===== src/rtl/ifetch_buffer_if.sv =====
// Fetch-side bundle for the instruction fetch buffer: memory request/response,
// EXE redirect, and the decoupled instruction stream toward ID.
interface ifetch_buffer_if;
  logic        req_valid;
  logic [31:0] req_addr;
  logic        req_ready;
  logic        rsp_valid;
  logic [31:0] rsp_data;
  logic        redirect;
  logic [31:0] redirect_pc;
  logic        out_valid;
  logic [31:0] out_pc;
  logic [31:0] out_instr;
  logic        out_ready;
  logic        err_unexpected;

  modport slave (
    output req_valid, req_addr,
    input  req_ready,
    input  rsp_valid, rsp_data,
    input  redirect, redirect_pc,
    output out_valid, out_pc, out_instr,
    input  out_ready,
    output err_unexpected
  );

  modport master (
    input  req_valid, req_addr,
    output req_ready,
    output rsp_valid, rsp_data,
    output redirect, redirect_pc,
    input  out_valid, out_pc, out_instr,
    output out_ready,
    input  err_unexpected
  );
endinterface


===== src/rtl/ifetch_buffer.sv =====
// Instruction fetch buffer: issues credit-limited fetches, queues returned words
// with their PCs, and flushes on redirect while discarding stale in-flight responses.
module ifetch_buffer #(
  parameter int          DEPTH    = 4,
  parameter logic [31:0] RESET_PC = 32'h0000_0000
) (
  input  logic             i_clk,
  input  logic             i_rst,
  ifetch_buffer_if.slave   bus
);
  localparam int          AW         = $clog2(DEPTH);
  localparam int          CW         = $clog2(DEPTH) + 1;
  localparam logic [CW:0] DEPTH_W    = (CW+1)'(DEPTH);
  localparam logic [31:0] RESET_PC_A = RESET_PC & 32'hFFFF_FFFC;
  localparam logic [31:0] NOP        = 32'h0000_0013;

  logic [31:0]   r_fetch_pc;
  logic [31:0]   r_rsp_pc;
  logic [31:0]   r_pc_mem    [DEPTH];
  logic [31:0]   r_instr_mem [DEPTH];
  logic [AW-1:0] r_wr_ptr;
  logic [AW-1:0] r_rd_ptr;
  logic [CW-1:0] r_count;
  logic [CW-1:0] r_outstanding;
  logic [CW-1:0] r_drop_cnt;
  logic          r_err;

  logic [CW:0]   w_credit;
  logic          w_req_valid;
  logic          w_req_fire;
  logic          w_rsp_ok;
  logic          w_drop;
  logic          w_push;
  logic          w_pop;
  logic          w_head_valid;
  logic [31:0]   w_redirect_pc;

  // Handshake qualification; in-flight words still owed to the FIFO count against credit.
  always_comb begin
    w_credit      = {1'b0, r_count} + {1'b0, r_outstanding - r_drop_cnt};
    w_req_valid   = !i_rst && !bus.redirect && (w_credit < DEPTH_W);
    w_req_fire    = w_req_valid && bus.req_ready;
    w_rsp_ok      = bus.rsp_valid && (r_outstanding != '0);
    w_drop        = w_rsp_ok && (r_drop_cnt != '0);
    w_push        = w_rsp_ok && (r_drop_cnt == '0) && !bus.redirect;
    w_head_valid  = (r_count != '0);
    w_pop         = w_head_valid && bus.out_ready && !bus.redirect;
    w_redirect_pc = bus.redirect_pc & 32'hFFFF_FFFC;
  end

  assign bus.req_valid      = w_req_valid;
  assign bus.req_addr       = r_fetch_pc;
  assign bus.out_valid      = w_head_valid;
  assign bus.out_pc         = w_head_valid ? r_pc_mem[r_rd_ptr]    : 32'h0000_0000;
  assign bus.out_instr      = w_head_valid ? r_instr_mem[r_rd_ptr] : NOP;
  assign bus.err_unexpected = r_err;

  // Entry storage; contents are only observed through count, so no reset is needed.
  always_ff @(posedge i_clk) begin
    if (w_push) begin
      r_pc_mem[r_wr_ptr]    <= r_rsp_pc;
      r_instr_mem[r_wr_ptr] <= bus.rsp_data;
    end
  end

  // Control state: PCs, pointers, occupancy and in-flight bookkeeping.
  always_ff @(posedge i_clk) begin
    if (i_rst) begin
      r_fetch_pc    <= RESET_PC_A;
      r_rsp_pc      <= RESET_PC_A;
      r_wr_ptr      <= '0;
      r_rd_ptr      <= '0;
      r_count       <= '0;
      r_outstanding <= '0;
      r_drop_cnt    <= '0;
      r_err         <= 1'b0;
    end else begin
      if (bus.rsp_valid && (r_outstanding == '0)) begin
        r_err <= 1'b1;
      end
      if (bus.redirect) begin
        // Every word still in flight now belongs to the abandoned path.
        r_fetch_pc    <= w_redirect_pc;
        r_rsp_pc      <= w_redirect_pc;
        r_wr_ptr      <= '0;
        r_rd_ptr      <= '0;
        r_count       <= '0;
        r_outstanding <= r_outstanding - CW'(w_rsp_ok);
        r_drop_cnt    <= r_outstanding - CW'(w_rsp_ok);
      end else begin
        if (w_req_fire) begin
          r_fetch_pc <= r_fetch_pc + 32'd4;
        end
        if (w_drop) begin
          r_drop_cnt <= r_drop_cnt - CW'(1);
        end
        if (w_push) begin
          r_wr_ptr <= r_wr_ptr + AW'(1);
          r_rsp_pc <= r_rsp_pc + 32'd4;
        end
        if (w_pop) begin
          r_rd_ptr <= r_rd_ptr + AW'(1);
        end
        r_outstanding <= r_outstanding + CW'(w_req_fire) - CW'(w_rsp_ok);
        r_count       <= r_count + CW'(w_push) - CW'(w_pop);
      end
    end
  end
endmodule


===== src/flat_wrapper.sv =====
// flat-port wrapper written by rule: the top's interface ports become plain ports
module ifetch_buffer_flat 
#(
  parameter int          DEPTH    = 4,
  parameter logic [31:0] RESET_PC = 32'h0000_0000
)
  (i_clk, i_rst, bus_req_valid, bus_req_addr, bus_req_ready, bus_rsp_valid, bus_rsp_data, bus_redirect, bus_redirect_pc, bus_out_valid, bus_out_pc, bus_out_instr, bus_out_ready, bus_err_unexpected);
  ifetch_buffer_if bus_i ();
  input  logic i_clk;
  input  logic i_rst;
  output wire logic [$bits(bus_i.req_valid)-1:0] bus_req_valid;
  output wire logic [$bits(bus_i.req_addr)-1:0] bus_req_addr;
  input wire logic [$bits(bus_i.req_ready)-1:0] bus_req_ready;
  input wire logic [$bits(bus_i.rsp_valid)-1:0] bus_rsp_valid;
  input wire logic [$bits(bus_i.rsp_data)-1:0] bus_rsp_data;
  input wire logic [$bits(bus_i.redirect)-1:0] bus_redirect;
  input wire logic [$bits(bus_i.redirect_pc)-1:0] bus_redirect_pc;
  output wire logic [$bits(bus_i.out_valid)-1:0] bus_out_valid;
  output wire logic [$bits(bus_i.out_pc)-1:0] bus_out_pc;
  output wire logic [$bits(bus_i.out_instr)-1:0] bus_out_instr;
  input wire logic [$bits(bus_i.out_ready)-1:0] bus_out_ready;
  output wire logic [$bits(bus_i.err_unexpected)-1:0] bus_err_unexpected;
  assign bus_req_valid = bus_i.req_valid;
  assign bus_req_addr = bus_i.req_addr;
  assign bus_i.req_ready = bus_req_ready;
  assign bus_i.rsp_valid = bus_rsp_valid;
  assign bus_i.rsp_data = bus_rsp_data;
  assign bus_i.redirect = bus_redirect;
  assign bus_i.redirect_pc = bus_redirect_pc;
  assign bus_out_valid = bus_i.out_valid;
  assign bus_out_pc = bus_i.out_pc;
  assign bus_out_instr = bus_i.out_instr;
  assign bus_i.out_ready = bus_out_ready;
  assign bus_err_unexpected = bus_i.err_unexpected;
  ifetch_buffer #(.DEPTH(DEPTH), .RESET_PC(RESET_PC)) u_core (.i_clk(i_clk), .i_rst(i_rst), .bus(bus_i));
endmodule

===== config.mk =====
export PLATFORM = asap7
export DESIGN_NAME = ifetch_buffer_flat
export DESIGN_NICKNAME = d
export VERILOG_FILES = /design/src/rtl/ifetch_buffer_if.sv /design/src/rtl/ifetch_buffer.sv /design/src/flat_wrapper.sv
export SDC_FILE = /design/constraint.sdc
export NUM_CORES = 1
export LEC_CHECK = 0
export ABC_CLOCK_PERIOD_IN_PS = 737
export BUFFER_PORTS_ARGS = -buffer_cell BUFx2_ASAP7_75t_R
export CAP_MARGIN = 20
export CORE_MARGIN = 1.5
export CORE_UTILIZATION = 65
export CORNER = TC
export CTS_CLUSTER_SIZE = 10
export DETAILED_ROUTE_END_ITERATION = 8
export PLACE_DENSITY_LB_ADDON = 0.25
export SLEW_MARGIN = 25
export SYNTH_ARGS = -nofsm -noshare
export SYNTH_HDL_FRONTEND = slang
export SYNTH_SLANG_ARGS = --single-unit

===== constraint.sdc =====
# times in ps, capacitances in fF
create_clock -name i_clk -period 737 [get_ports i_clk]
set_input_delay 36.85 -clock i_clk [delete_from_list [all_inputs] [get_ports i_clk]]
set_output_delay 36.85 -clock i_clk [all_outputs]
set_load 1 [all_outputs]

Word-level counts from Yosys, hierarchy flattened --
Memories as Yosys holds them, arrays and structs flattened. A register that Yosys moved wholly into a read port is not among the register bits. Index checks and enable logic that the tools add are counted.
Operators by class: $add $sub $neg 12, order comparisons 1, multiplexer cells 15, reductions and logical operators 21
Operators with widths (count):
- $mux 32 | 6
- $add 32x3->32 const B | 2
- $logic_and 1x1->1 | 10
- $mux 3 | 3
- $reduce_bool 3->1 | 3
- $sub 3x1->3 | 3
- $mux 2 | 4
- $add 3x1->3 | 2
- $logic_not 3->1 | 2
- $reduce_bool 2->1 | 3
- $add 2x1->2 const B | 2
- $add 3x3->4 | 1
- $lt 4x3->1 const B | 1
- $sub 3x1->3 const B | 1
- $sub 3x3->3 | 1
- $logic_not 1->1 | 2
- $mux 1 | 2
- $reduce_or 2->1 | 1
Storage, ports and cells: register bits 78, RAM bits 256, bits of input ports 70, memories 2
Memories:
- u_core.r_instr_mem | words 4, width 32, read ports 1, clocked after Yosys merged registers in 1, wr ports 1, line ifetch_buffer.sv:20 | logic [31:0] r_instr_mem [DEPTH];
- u_core.r_pc_mem | words 4, width 32, read ports 1, clocked after Yosys merged registers in 1, wr ports 1, line ifetch_buffer.sv:19 | logic [31:0] r_pc_mem [DEPTH];

Longest topological paths before layout --
Gate-level depths: netlist of the first run.
depth in word-level cells 8, gate-level depth with buffers 10, gate-level depth less buffers 8

Worst setup path before layout of the first run --
Ideal clock, no wire load.
path type register to register, from reg u_core.r_drop_cnt[0], to reg u_core.r_fetch_pc[22], in the netlist u_core.bus.req_addr[22], library setup time 20.4 ps, arrival time 370.7 ps, slack 345.9 ps, cell stages (with the launch flop) 10, buffers on the path 1, cell sequence DFFHQNx1 > INVx1 > NAND2x1 > FAx1 > AOI211x1 > OR4x1 > BUFx2 > OR3x1 > NAND2x1 > AO32x1
On the way: longest elaborated chain between the ends 6
Ends and longest elaborated chain:
- start: declaration | line ifetch_buffer.sv:25 | logic [CW-1:0] r_drop_cnt;
- start signal: assignment | line ifetch_buffer.sv:89 | r_drop_cnt <= r_outstanding - CW'(w_rsp_ok);
- start signal: assignment | line ifetch_buffer.sv:95 | r_drop_cnt <= r_drop_cnt - CW'(1);
- $sub 3x3->3 | line ifetch_buffer.sv:40 | w_credit = {1'b0, r_count} + {1'b0, r_outstanding - r_drop_cnt};
- $add 3x3->4 | line ifetch_buffer.sv:40
- $lt 4x3->1 | line ifetch_buffer.sv:41 | w_req_valid = !i_rst && !bus.redirect && (w_credit < DEPTH_W);
- $logic_and 1x1->1 | line ifetch_buffer.sv:41
- $logic_and 1x1->1 | line ifetch_buffer.sv:42 | w_req_fire = w_req_valid && bus.req_ready;
- $reduce_bool 2->1 (no source line)
- end signal: assignment | line ifetch_buffer.sv:83 | r_fetch_pc <= w_redirect_pc;
- end signal: assignment | line ifetch_buffer.sv:92 | r_fetch_pc <= r_fetch_pc + 32'd4;
- end: declaration | line ifetch_buffer.sv:17 | logic [31:0] r_fetch_pc;
No other way between the ends. A chain may end at the register's enable or synchronous reset.

==> summary.log, run 1 <==
qor: outcome.outcome finished, final reports clean
qor: floorplan.die_h 22.00 um
qor: clocking.clock_tree.buffer_depth 3
qor: pwr.internal_power 1036 uW
qor: floorplan.core_area 353.1 sq um
qor: clocking.post_cts.repair.setup_buffers 0
qor: placed_design.dp_hpwl 2.953 mm
qor: drt.ant_nets 0
qor: sta.finalWorstPathRequiredPeriod 560.4 ps
qor: placed_design.gpl.final_weighted_congestion 0.5440
qor: placed_design.placement.io_buffers 162
qor: critical_path.worst-endpoint-required 700 ps
qor: sta.rsz0062_at_grt false
qor: sta.timing_hold_violations_final 0
qor: sta.fin_crit_sh 76.04%
qor: drt.finalWirelength 4.890 mm
qor: drt.detailroute.via_count 17030
qor: clocking.h-tree-depth 2
qor: global_route.grt_max_degree 126
qor: layout.total_inserted_antenna_cells 0
qor: pwr.power.ir.vdd_worst 1.694 mV
qor: drt.drt_drc_violations_left 0
qor: layout.finish.cell_count_without_fillers 2301
qor: job.drv.max_cap_violation_count 0
qor: sta.totalNegativeSetupSlack 0 ps
qor: layout.n_fill_cell 1712
qor: critical_path.criticalPathCategory reg2out
qor: synth.synth_commonest_cells DFFHQNx1_ASAP7_75t_R (324), NAND2x1_ASAP7_75t_R (231), INVx1_ASAP7_75t_R (179), OA21x2_ASAP7_75t_R (174), AND2x2_ASAP7_75t_R (141)
qor: synth.syn-mean-instance-area 0.1260 sq um
qor: floorplan.die_area 484.0 sq um
qor: worst_hold_path.min_path_type in2reg
qor: floorplan.initial_core_util 66.46%
qor: global_route.first_global_vias 15860
qor: sta.worst_clock_skew 6.937 ps
qor: layout.num-nets-final 2213
qor: critical_path.critical_path.endpoint_type output port
qor: clocking.tritoncts built
qor: sta.final-setup-viol-count 0
qor: synth.synth_seq_area_share 40.26%
qor: sta.final_critical_path_setup_slack 176.6 ps
qor: critical_path.timing.critical_path.from_type flop
qor: synth.post-synth-top-count-cell DFFHQNx1_ASAP7_75t_R
qor: synth.netlist_area 234.7 sq um
qor: global_route.first_pass_grt_wire_length 7.706 mm
qor: synth.synth_ff_type DFFHQNx1_ASAP7_75t_R
qor: synth.synthDominantAreaCellType DFFHQNx1_ASAP7_75t_R
qor: critical_path.critical_path_arrival 524 ps
qor: clocking.cts.root.buffer_cell BUFx4_ASAP7_75t_R
qor: global_route.grt.overflow.total 0
qor: pwr.netSwitchingFraction 25.21%
qor: clocking.clock-sinks 324
qor: clocking.cts_buffers 40
qor: floorplan.pin_count 169
qor: placed_design.post-place-cells 2020
qor: sta.fmax 1784 MHz
qor: floorplan.rows 69
qor: drt.routedWlPerCell 2.125 um
qor: sta.max-slew-margin-rel 18.01%
qor: drt.via_per_inst 7.403
qor: synth.postSynthCellCount 1862
qor: synth.synth.top_cell.area_share 40.26%
qor: sta.finalMaxSlewViolations 0
qor: pwr.power.share.clock 27.9%
qor: clocking.clkLatencyLatePin 97 ps
qor: critical_path.crit_path_max_fanout 125
qor: sta.worst_slew_pin_slew 262.4 ps
qor: synth.ys.warnings.count 1
qor: pwr.total_switching_power 349.3 uW
qor: layout.multi_input_area 119.4 sq um
qor: placed_design.place_worst_setup_slack 208.2 ps
qor: synth.synth.distinct_cells 38
qor: layout.post_route_cells_drive_above_1_share 46.19%
qor: pwr.power_leakage 0.2635 uW
qor: pwr.comb_power_share 21.2%
qor: synth.synthTopCellsByArea DFFHQNx1_ASAP7_75t_R (40%), NAND2x1_ASAP7_75t_R (8.6%), OA21x2_ASAP7_75t_R (7.6%)
qor: drt.initialDrtViolationCount 320
qor: global_route.grt.total_usage 11.87%
qor: floorplan.die_w 22.00 um
qor: synth.postSynth.asyncResetShare 0%
qor: clocking.clk_pin_slew 15 ps
qor: pwr.power.share.sequential 50.9%
qor: drt.dr.pass1.iters 4
qor: layout.finish.utilization 74.77%
qor: pwr.cellPowerDensity 5247 nW/um^2
qor: synth.synth_seq_cells 324
qor: layout.sequential_cell_area 94.52 sq um
qor: layout.synthToLayoutAreaGrowth 12.51%
## power by group through the flow
stage	Sequential, uW	Clock [uW]	Combinational (uW)
finish	705	387	294
global route	709	405	307
CTS	704	387	291
detailed placement	721	0	253
global placement	720	0	249
floorplan	710	0	235
## critical path, stage by stage (launching register included)
cell	delay (ps)
DFFHQNx3_ASAP7_75t_R	130
BUFx24_ASAP7_75t_R	69
OA211x2_ASAP7_75t_R	80
OA21x2_ASAP7_75t_R	27
BUFx2_ASAP7_75t_R	21
## state kept, by name, indices dropped and copies added (netlist names), named ones only
register / flops
u_core.bus.err_unexpected: 1
u_core.bus.req_addr: 30
u_core.r_count: 3
u_core.r_drop_cnt: 3
u_core.r_instr_mem: 128
u_core.r_outstanding: 3
u_core.r_pc_mem: 120
u_core.r_rd_ptr: 2
u_core.r_rsp_pc: 30
u_core.r_wr_ptr: 2
## routing by layer
metal / part of all wire (%) / wire, um / vias to the layer above / global-route usage [%]
M3: 51 / 2477 / 993 / 25.93
M7: 0 / 0 / - / 0
M1: - / - / 6739 / -
M2: 36 / 1782 / 9157 / 26.04
M4: 10 / 500 / 145 / 3.081
M5: 2.6 / 129 / 0 / 2.249
M6: 0 / 0 / 0 / 0
## worst paths after layout
check,start,cells past startpoint,endpoint,slack (ps)
max,flop,4,bus_out_instr[29],177
min,i_rst,4,u_core.r_rsp_pc[28]$_SDFFE_PP0P_,7
max reg2reg,u_core.r_outstanding[0]$_SDFF_PP0_,8,u_core.bus.req_addr[11]$_SDFFE_PP0P_,215
min reg2reg,u_core.r_pc_mem[0][21]$_DFFE_PP_,1,u_core.r_pc_mem[0][21]$_DFFE_PP_,55
## cells in the final DEF (no fill, tap or decap), types with 3 or more instances in the layout
cell                  instances
BUFx2_ASAP7_75t_R           399
OR3x1_ASAP7_75t_R            51
OR5x1_ASAP7_75t_R             7
TIELOx1_ASAP7_75t_R           4
AO21x1_ASAP7_75t_R          107
OAI21x1_ASAP7_75t_R          19
AOI211x1_ASAP7_75t_R          3
AOI21x1_ASAP7_75t_R          66
XOR2x2_ASAP7_75t_R            7
OR2x2_ASAP7_75t_R            13
BUFx4_ASAP7_75t_R             5
OR4x1_ASAP7_75t_R            25
BUFx8_ASAP7_75t_R            36
DFFHQNx1_ASAP7_75t_R        322
BUFx3_ASAP7_75t_R             8
AND3x1_ASAP7_75t_R           18
BUFx6f_ASAP7_75t_R            5
INVx1_ASAP7_75t_R           177
NAND2x1_ASAP7_75t_R         231
AO32x1_ASAP7_75t_R           18
AO22x1_ASAP7_75t_R            5
AND4x1_ASAP7_75t_R            4
OA211x2_ASAP7_75t_R         133
AO21x2_ASAP7_75t_R           40
OA21x2_ASAP7_75t_R          174
AO221x1_ASAP7_75t_R           4
AND2x2_ASAP7_75t_R          141
XNOR2x2_ASAP7_75t_R          25
NOR2x1_ASAP7_75t_R           96
## stage by stage
step / instance area, sq um / hold slack, ps / total power [uW]
3_3_place_gp: 239.6 / 54.44 / 968.6
4_1_cts: 263.7 / 0.003025 / 1382
6_report: 264.0 / 6.928 / 1385
2_1_floorplan: 234.8 / 44.14 / 944.4
3_5_place_dp: 239.6 / 54.96 / 973.5
5_1_grt: 264.0 / 3.098 / 1421
## final cells by class
| cell class | instances | area share (%) |
|---|---|---|
| repair buffers | 394 | 11.20 |
| multi-input cells | 1199 | 45.20 |
| well taps | 138 | 1.524 |
| tie cells | 4 | 0.06627 |
| inverters | 179 | 2.976 |
| flip-flops and latches | 324 | 35.80 |
| clock buffers | 62 | 3.192 |
| clock inverters | 1 | 0.03865 |
## kinds of logic after synthesis
group                      after synthesis  share of synthesized area (%)
AOI/OAI and AO/OA                      573                          26.03
xor gates and xnor gates                33                          2.261
adders and majority gates                1                        0.08698
buffers and inverters                  338                          8.866
DFF                                    324                          40.26
other                                    1                        0.01864
and+or+nand+nor                        592                          22.48
## what timing repair did
item / in CTS / in global routing
setup endpoints to repair: 0 / 0
hold endpoints to repair: 194 / 4
gates resized for setup: 0 / 0
hold buffers: 214 / 4
(Power assumes the default switching activity.)
==> inputs of run 2 (changes only) <==
--- a/config.mk
+++ b/config.mk
@@ -5,11 +5,11 @@
 export SDC_FILE = /design/constraint.sdc
 export NUM_CORES = 1
 export LEC_CHECK = 0
-export ABC_CLOCK_PERIOD_IN_PS = 737
+export ABC_CLOCK_PERIOD_IN_PS = 533
 export BUFFER_PORTS_ARGS = -buffer_cell BUFx2_ASAP7_75t_R
 export CAP_MARGIN = 20
 export CORE_MARGIN = 1.5
-export CORE_UTILIZATION = 65
+export CORE_UTILIZATION = 60
 export CORNER = TC
 export CTS_CLUSTER_SIZE = 10
 export DETAILED_ROUTE_END_ITERATION = 8
==> constraint.sdc (replaced) <==
# times in ps, capacitances in fF
create_clock -name i_clk -period 533 [get_ports i_clk]
set_input_delay 26.65 -clock i_clk [delete_from_list [all_inputs] [get_ports i_clk]]
set_output_delay 26.65 -clock i_clk [all_outputs]
set_load 1 [all_outputs]
==> summary.log, run 2 (synthesized netlist as in run 1, its figures left out) <==
qor: outcome.outcome finished, final reports clean
qor: floorplan.core_area 384.2 sq um
qor: job.drv.max_cap_violation_count 0
qor: clocking.cts.root.buffer_cell BUFx4_ASAP7_75t_R
qor: sta.max-slew-margin-rel 33.14%
qor: drt.drt_drc_violations_left 0
qor: clocking.h-tree-depth 2
qor: clocking.cts-resized-gates 0
qor: layout.post_route_cells_drive_above_1_share 47.64%
qor: pwr.netSwitchingFraction 25.21%
qor: worst_hold_path.min_path_type in2reg
qor: pwr.internal_power 1445 uW
qor: worst_hold_path.min_delay_worst_endpoint u_core.r_count[2]$_SDFF_PP0_
qor: sta.worst_slew_pin_slew 214.0 ps
qor: global_route.first_pass_grt_wire_length 7.934 mm
qor: clocking.clock_tree.buffer_depth 3
qor: critical_path.timing.critical_path.slowest_stage_cell FAx1_ASAP7_75t_R
qor: critical_path.r2r_start u_core.r_outstanding[0]$_SDFF_PP0_
qor: sta.rsz0062_at_grt false
qor: clocking.clkLatencyLatePin 100 ps
qor: pwr.power.share.clock 28.0%
qor: critical_path.critical_path_arrival 563 ps
qor: drt.finalWirelength 5.038 mm
qor: critical_path.ff2ff_path_depth 9
qor: global_route.grt.overflow.total 0
qor: layout.num-nets-final 2271
qor: clocking.clk_pin_slew 16 ps
qor: critical_path.timing.critical_path.from_type flop
qor: critical_path.criticalPathCategory reg2reg
qor: floorplan.rows 72
qor: clocking.tritoncts built
qor: floorplan.die_h 22.78 um
qor: pwr.total_switching_power 487.1 uW
qor: floorplan.pin_count 169
qor: layout.most_common_cell_after_layout_fill_and_taps_aside BUFx2_ASAP7_75t_R
qor: pwr.comb_power_share 21.6%
qor: floorplan.die_w 22.78 um
qor: floorplan.initial_core_util 61.08%
qor: sta.final-setup-viol-count 0
qor: layout.top_register u_core.r_instr_mem
qor: placed_design.dp_hpwl 3.040 mm
qor: placed_design.placement.io_buffers 162
qor: layout.layout.cells.most_common_list BUFx2_ASAP7_75t_R (446), DFFHQNx1_ASAP7_75t_R (322), NAND2x1_ASAP7_75t_R (231)
qor: worst_hold_path.timing.hold.worst.start bus_out_ready
qor: pwr.cellPowerDensity 7190 nW/um^2
qor: drt.initialDrtViolationCount 407
qor: drt.ant_nets 0
qor: critical_path.crit_path_max_fanout 24
qor: sta.fin_crit_sh 88.19%
qor: critical_path.worst-endpoint-required 626 ps
qor: pwr.power_leakage 0.2690 uW
qor: clocking.cts_buffers 40
qor: global_route.grt.total_usage 11.57%
qor: pwr.power 1932 uW
qor: layout.largestRegisters u_core.r_instr_mem x128, u_core.r_pc_mem x120
qor: clocking.clock-sinks 324
qor: floorplan.die_area 518.8 sq um
qor: pwr.power.share.sequential 50.4%
qor: sta.fmax 2127 MHz
qor: placed_design.placed_area 240.8 sq um
qor: layout.total_inserted_antenna_cells 0
qor: critical_path.worst_r2r_endpoint u_core.bus.req_addr[16]$_SDFFE_PP0P_
qor: layout.synthToLayoutAreaGrowth 14.50%
qor: critical_path.critPathMaxStageDelay 90 ps
qor: layout.finish.instance_area 268.7 sq um
qor: layout.largest_register_ff_count 128
qor: critical_path.worst_path_most_repeated_cell NAND2x1_ASAP7_75t_R
qor: drt.dr.pass1.iters 4
qor: sta.timing_hold_violations_final 0
qor: critical_path.timing.reg2reg.setup_slack 63 ps
qor: sta.finalMaxSlewViolations 0
qor: drt.dr_wl_m4 503 um
qor: clocking.cts-hold-fix-buffers 245
qor: sta.worst_clock_skew 7.055 ps
qor: critical_path.critical_path.endpoint_type flop
qor: drt.detailroute.via_count 17300
qor: drt.via_per_inst 7.307
qor: placed_design.gpl.final_weighted_congestion 0.5469
qor: drt.routedLengthm2 1.914 mm
qor: sta.totalNegativeSetupSlack 0 ps
qor: global_route.first_global_vias 16160
qor: critical_path.worstPathCellList NAND2x1 -> FAx1 -> AOI211x1 -> OR4x1 -> BUFx3 -> NAND2x1 -> OA33x2 -> OAI21x1 -> BUFx2
qor: clocking.post_cts.repair.setup_buffers 0
qor: global_route.grt_max_degree 90
qor: worst_hold_path.worstHoldPathCells 6
qor: drt.routedWlPerCell 2.128 um
qor: sta.finalWorstPathRequiredPeriod 470.1 ps
qor: pwr.power.ir.vdd_worst 2.163 mV
qor: drt.m3_length 2.494 mm
==> run 2: cell count changes in the layout (fill, tap and decap cells not counted) <==
cell,before,now
INVx3_ASAP7_75t_R,0,1
BUFx24_ASAP7_75t_R,1,0
BUFx6f_ASAP7_75t_R,5,10
INVx5_ASAP7_75t_R,1,0
BUFx4f_ASAP7_75t_R,2,3
BUFx3_ASAP7_75t_R,8,16
BUFx2_ASAP7_75t_R,399,446
==> run 2: area by class of cell <==
class                           instances  area (sq um)
Multi-Input combinational cell       1199         119.4
Fill cell                            1892         115.5
Sequential cell                       324         94.52
Timing Repair Buffer                  452         33.91
Clock buffer                           64         8.617
Inverter                              179         7.859
Tap cell                              144         4.199
Tie cell                                4        0.1750
Clock inverter                          1       0.07290
==> run 2: metrics by stage <==
step / instances / hold slack (ps) / utilization, % / setup slack (ps)
6_report: 2367 / 5.137 / 69.94 / 62.93
5_1_grt: 2367 / -0.9377 / 69.94 / 46.34
4_1_cts: 2348 / 0.07043 / 69.58 / 73.61
3_5_place_dp: 2038 / 54.88 / 62.67 / 92.58
3_3_place_gp: 2038 / 54.45 / 62.67 / 95.52
2_1_floorplan: 1865 / 33.94 / - / 141.9
==> run 2: worst max-delay path by stage <==
stage               depth (start not counted)  slack (ps)                              endpoint                          startpoint
global route                                9          46  u_core.bus.req_addr[16]$_SDFFE_PP0P_  u_core.r_outstanding[0]$_SDFF_PP0_
global placement                            8          96   u_core.bus.req_addr[9]$_SDFFE_PP0P_  u_core.r_outstanding[0]$_SDFF_PP0_
floorplan                                   9         142  u_core.bus.req_addr[22]$_SDFFE_PP0P_   u_core.r_drop_cnt[0]$_SDFFE_PP0P_
detailed placement                          8          93   u_core.bus.req_addr[9]$_SDFFE_PP0P_  u_core.r_outstanding[0]$_SDFF_PP0_
CTS                                         9          74  u_core.bus.req_addr[16]$_SDFFE_PP0P_  u_core.r_outstanding[0]$_SDFF_PP0_
finish                                      9          63  u_core.bus.req_addr[16]$_SDFFE_PP0P_  u_core.r_outstanding[0]$_SDFF_PP0_
==> run 2: power groups by stage <==
stage          sequential (uW)  clock, uW  combinational [uW]
2_1_floorplan              981          0                 324
3_3_place_gp               995          0                 348
3_5_place_dp               997          0                 352
4_1_cts                    974        543                 410
5_1_grt                    979        568                 437
6_report                   974        542                 416
==> run 2: worst max-delay path, delay by kind of cell (launching register included) <==
kind	cells	cell delay (ps)
adder cells (fa/ha/maj)	1	90
AO/OA/AOI/OAI	3	91
flip-flops	1	80
buffers and inverters	2	66
AND/OR/NAND/NOR	3	130
==> run 2: routing by layer <==
layer	part of all wire [%]	GRT usage, %	vias up
M7	0	0	-
M6	0	0	0
M5	2.5	2.137	0
M4	10	3.184	140
M3	50	24.34	994
M2	38	26.46	9305
M1	-	-	6857
==> inputs of run 3 (changes only) <==
--- a/config.mk
+++ b/config.mk
@@ -9,8 +9,9 @@
 export BUFFER_PORTS_ARGS = -buffer_cell BUFx2_ASAP7_75t_R
 export CAP_MARGIN = 20
 export CORE_MARGIN = 1.5
-export CORE_UTILIZATION = 60
+export CORE_UTILIZATION = 61
 export CORNER = TC
+export CTS_BUF_LIST = BUFx2_ASAP7_75t_R
 export CTS_CLUSTER_SIZE = 10
 export DETAILED_ROUTE_END_ITERATION = 8
 export PLACE_DENSITY_LB_ADDON = 0.25
==> summary.log, run 3 (synthesized netlist as in run 1, its figures left out) <==
qor: outcome.outcome finished, final reports clean
qor: clocking.clkLatencyLatePin 108 ps
qor: clocking.clock-sinks 324
qor: critical_path.critPathMaxStageDelay 91 ps
qor: sta.fmax 2050 MHz
qor: drt.dr_wl_m4 592 um
qor: floorplan.rows 72
qor: floorplan.initial_core_util 61.59%
qor: layout.n_fill_cell 1857
qor: critical_path.critical_path.endpoint_type flop
qor: critical_path.timing.critical_path.from_type flop
qor: worst_hold_path.min_path_type in2reg
qor: critical_path.count_of_buffer_and_inverter_cells_on_the_critical_path 3
qor: drt.drt_drc_violations_left 0
qor: critical_path.crit_path_max_fanout 24
qor: sta.totalNegativeSetupSlack 0 ps
qor: drt.detailroute.via_count 17970
qor: global_route.grt.overflow.total 0
qor: sta.rsz0062_at_grt false
qor: floorplan.die_w 22.61 um
qor: critical_path.worst_path_dominant_cell_family simple AND/OR/NAND/NOR gates
qor: critical_path.r2r_start u_core.r_outstanding[0]$_SDFF_PP0_
qor: job.drv.max_cap_violation_count 0
qor: critical_path.timing.reg2reg.setup_slack 45 ps
qor: pwr.power.ir.vdd_worst 2.290 mV
qor: drt.ant_nets 0
qor: layout.layout.cells.most_common_list BUFx2_ASAP7_75t_R (566), DFFHQNx1_ASAP7_75t_R (323), NAND2x1_ASAP7_75t_R (231)
qor: layout.top_register u_core.r_instr_mem
qor: clocking.cts_buffers 56
qor: critical_path.criticalPathCategory reg2reg
qor: placed_design.placement.io_buffers 162
qor: layout.largestRegisters u_core.r_instr_mem x128, u_core.r_pc_mem x120
qor: sta.fin_crit_sh 91.54%
qor: floorplan.pin_count 169
qor: layout.most_common_cell_after_layout_fill_and_taps_aside BUFx2_ASAP7_75t_R
qor: clocking.clk_pin_slew 26 ps
qor: sta.final-setup-viol-count 0
qor: layout.total_inserted_antenna_cells 0
qor: sta.finalMaxSlewViolations 0
qor: sta.timing_hold_violations_final 0
qor: layout.post_route_cells_drive_above_1_share 49.63%
qor: critical_path.timing.critical_path.slowest_stage_cell FAx1_ASAP7_75t_R
qor: floorplan.die_h 22.61 um
qor: sta.max-slew-margin-rel 32.55%
qor: critical_path.worstPathCellList NAND2x1 -> FAx1 -> AOI211x1 -> OR4x1 -> BUFx3 -> AND2x2 -> AO32x1 -> BUFx2 -> AO21x1 -> BUFx2
qor: global_route.first_global_vias 16570
qor: clocking.h-tree-depth 2
qor: critical_path.worst_path_most_repeated_cell BUFx2_ASAP7_75t_R
qor: worst_hold_path.timing.hold.worst.start bus_rsp_data[10]
qor: global_route.grt_max_degree 93
qor: layout.num-nets-final 2353
qor: global_route.grt.total_usage 11.94%
qor: sta.worst_clock_skew 10.81 ps
qor: drt.routedLengthm2 1.890 mm
qor: placed_design.gpl.final_weighted_congestion 0.5441
qor: drt.finalWirelength 5.220 mm
qor: placed_design.dp_hpwl 3.097 mm
qor: critical_path.critical_path_arrival 589 ps
qor: drt.m3_length 2.600 mm
qor: layout.synthToLayoutAreaGrowth 15.69%
qor: critical_path.crit_path_start u_core.r_outstanding[0]$_SDFF_PP0_
qor: clocking.cts-resized-gates 0
qor: clocking.cts.root.buffer_cell BUFx2_ASAP7_75t_R
qor: layout.largest_register_ff_count 128
qor: drt.initialDrtViolationCount 433
qor: global_route.first_pass_grt_wire_length 8.122 mm
qor: sta.finalWorstPathRequiredPeriod 487.9 ps
qor: drt.via_per_inst 7.313
qor: clocking.tritoncts built
qor: floorplan.core_area 381.1 sq um
qor: drt.routedWlPerCell 2.125 um
qor: pwr.cellPowerDensity 6614 nW/um^2
qor: clocking.clock_tree.buffer_depth 3
qor: critical_path.worst-endpoint-required 634 ps
qor: drt.dr.pass1.iters 4
qor: pwr.power 1796 uW
qor: pwr.power_leakage 0.2701 uW
qor: sta.worst_slew_pin_slew 215.8 ps
qor: floorplan.die_area 511.4 sq um
==> run 3: changes by cell type in the layout (fill, tap and decap cells not counted), sizes merged <==
| cell | delta |
|---|---|
| BUF | +78 |
| INV | +12 |
==> run 3: per-stage QoR <==
stage / area [sq um] / std cells / utilization (%) / worst slack [ps] / hold slack, ps
after floorplan: 234.8 / 1865 / - / 141.9 / 33.94
after global placement: 241.3 / 2040 / 63.32 / 95.96 / 54.47
after detailed placement: 241.3 / 2040 / 63.32 / 92.00 / 54.95
after CTS: 270.0 / 2437 / 70.86 / 58.72 / 0.4623
after global routing: 271.5 / 2457 / 71.25 / 34.65 / 0.05174
final: 271.5 / 2457 / 71.25 / 45.11 / 12.08
==> run 3: worst paths after layout <==
path	endpoint	cells past startpoint
min	u_core.r_instr_mem[0][10]$_DFFE_PP_	6
min reg2reg	u_core.r_pc_mem[0][4]$_DFFE_PP_	1
max reg2reg	u_core.bus.req_addr[11]$_SDFFE_PP0P_	10
max	u_core.bus.req_addr[11]$_SDFFE_PP0P_	10
==> run 3: layer usage <==
| layer | share of wire [%] | GRT usage [%] |
|---|---|---|
| M7 | 0 | 0 |
| M6 | 0 | 0 |
| M5 | 2.6 | 2.486 |
| M4 | 11 | 3.476 |
| M3 | 50 | 25.33 |
| M2 | 36 | 26.57 |
==> run 3: what timing repair did <==
action                    CTS  global route
hold buffers              308            20
hold endpoints to repair  202            27
setup buffers               0             0
==> run 3: final cells by class <==
type / instances / area, sq um / share of cell area, %
Inverter: 179 / 7.859 / 2.895
Clock inverter: 13 / 0.7582 / 0.2793
Tap cell: 144 / 4.199 / 1.547
Timing Repair Buffer: 518 / 39.10 / 14.40
Clock buffer: 76 / 5.540 / 2.041
Tie cell: 4 / 0.1750 / 0.06444
Sequential cell: 324 / 94.51 / 34.81
Multi-Input combinational cell: 1199 / 119.4 / 43.96
==> run 3: worst reg2reg max path, delay by kind of cell, from the launching register on <==
kind	cells	stage delay [ps]
flops	1	84
fa+ha+maj	1	91
compound gates	3	92
buf+inv	3	79
simple gates	3	136
==> run 3: power breakdown <==
part           leakage [uW]  total, uW  internal [uW]  switching, uW
Combinational         0.193        425            273            152
Sequential           0.0717        966            877           88.8
Clock               0.00585        404            146            258
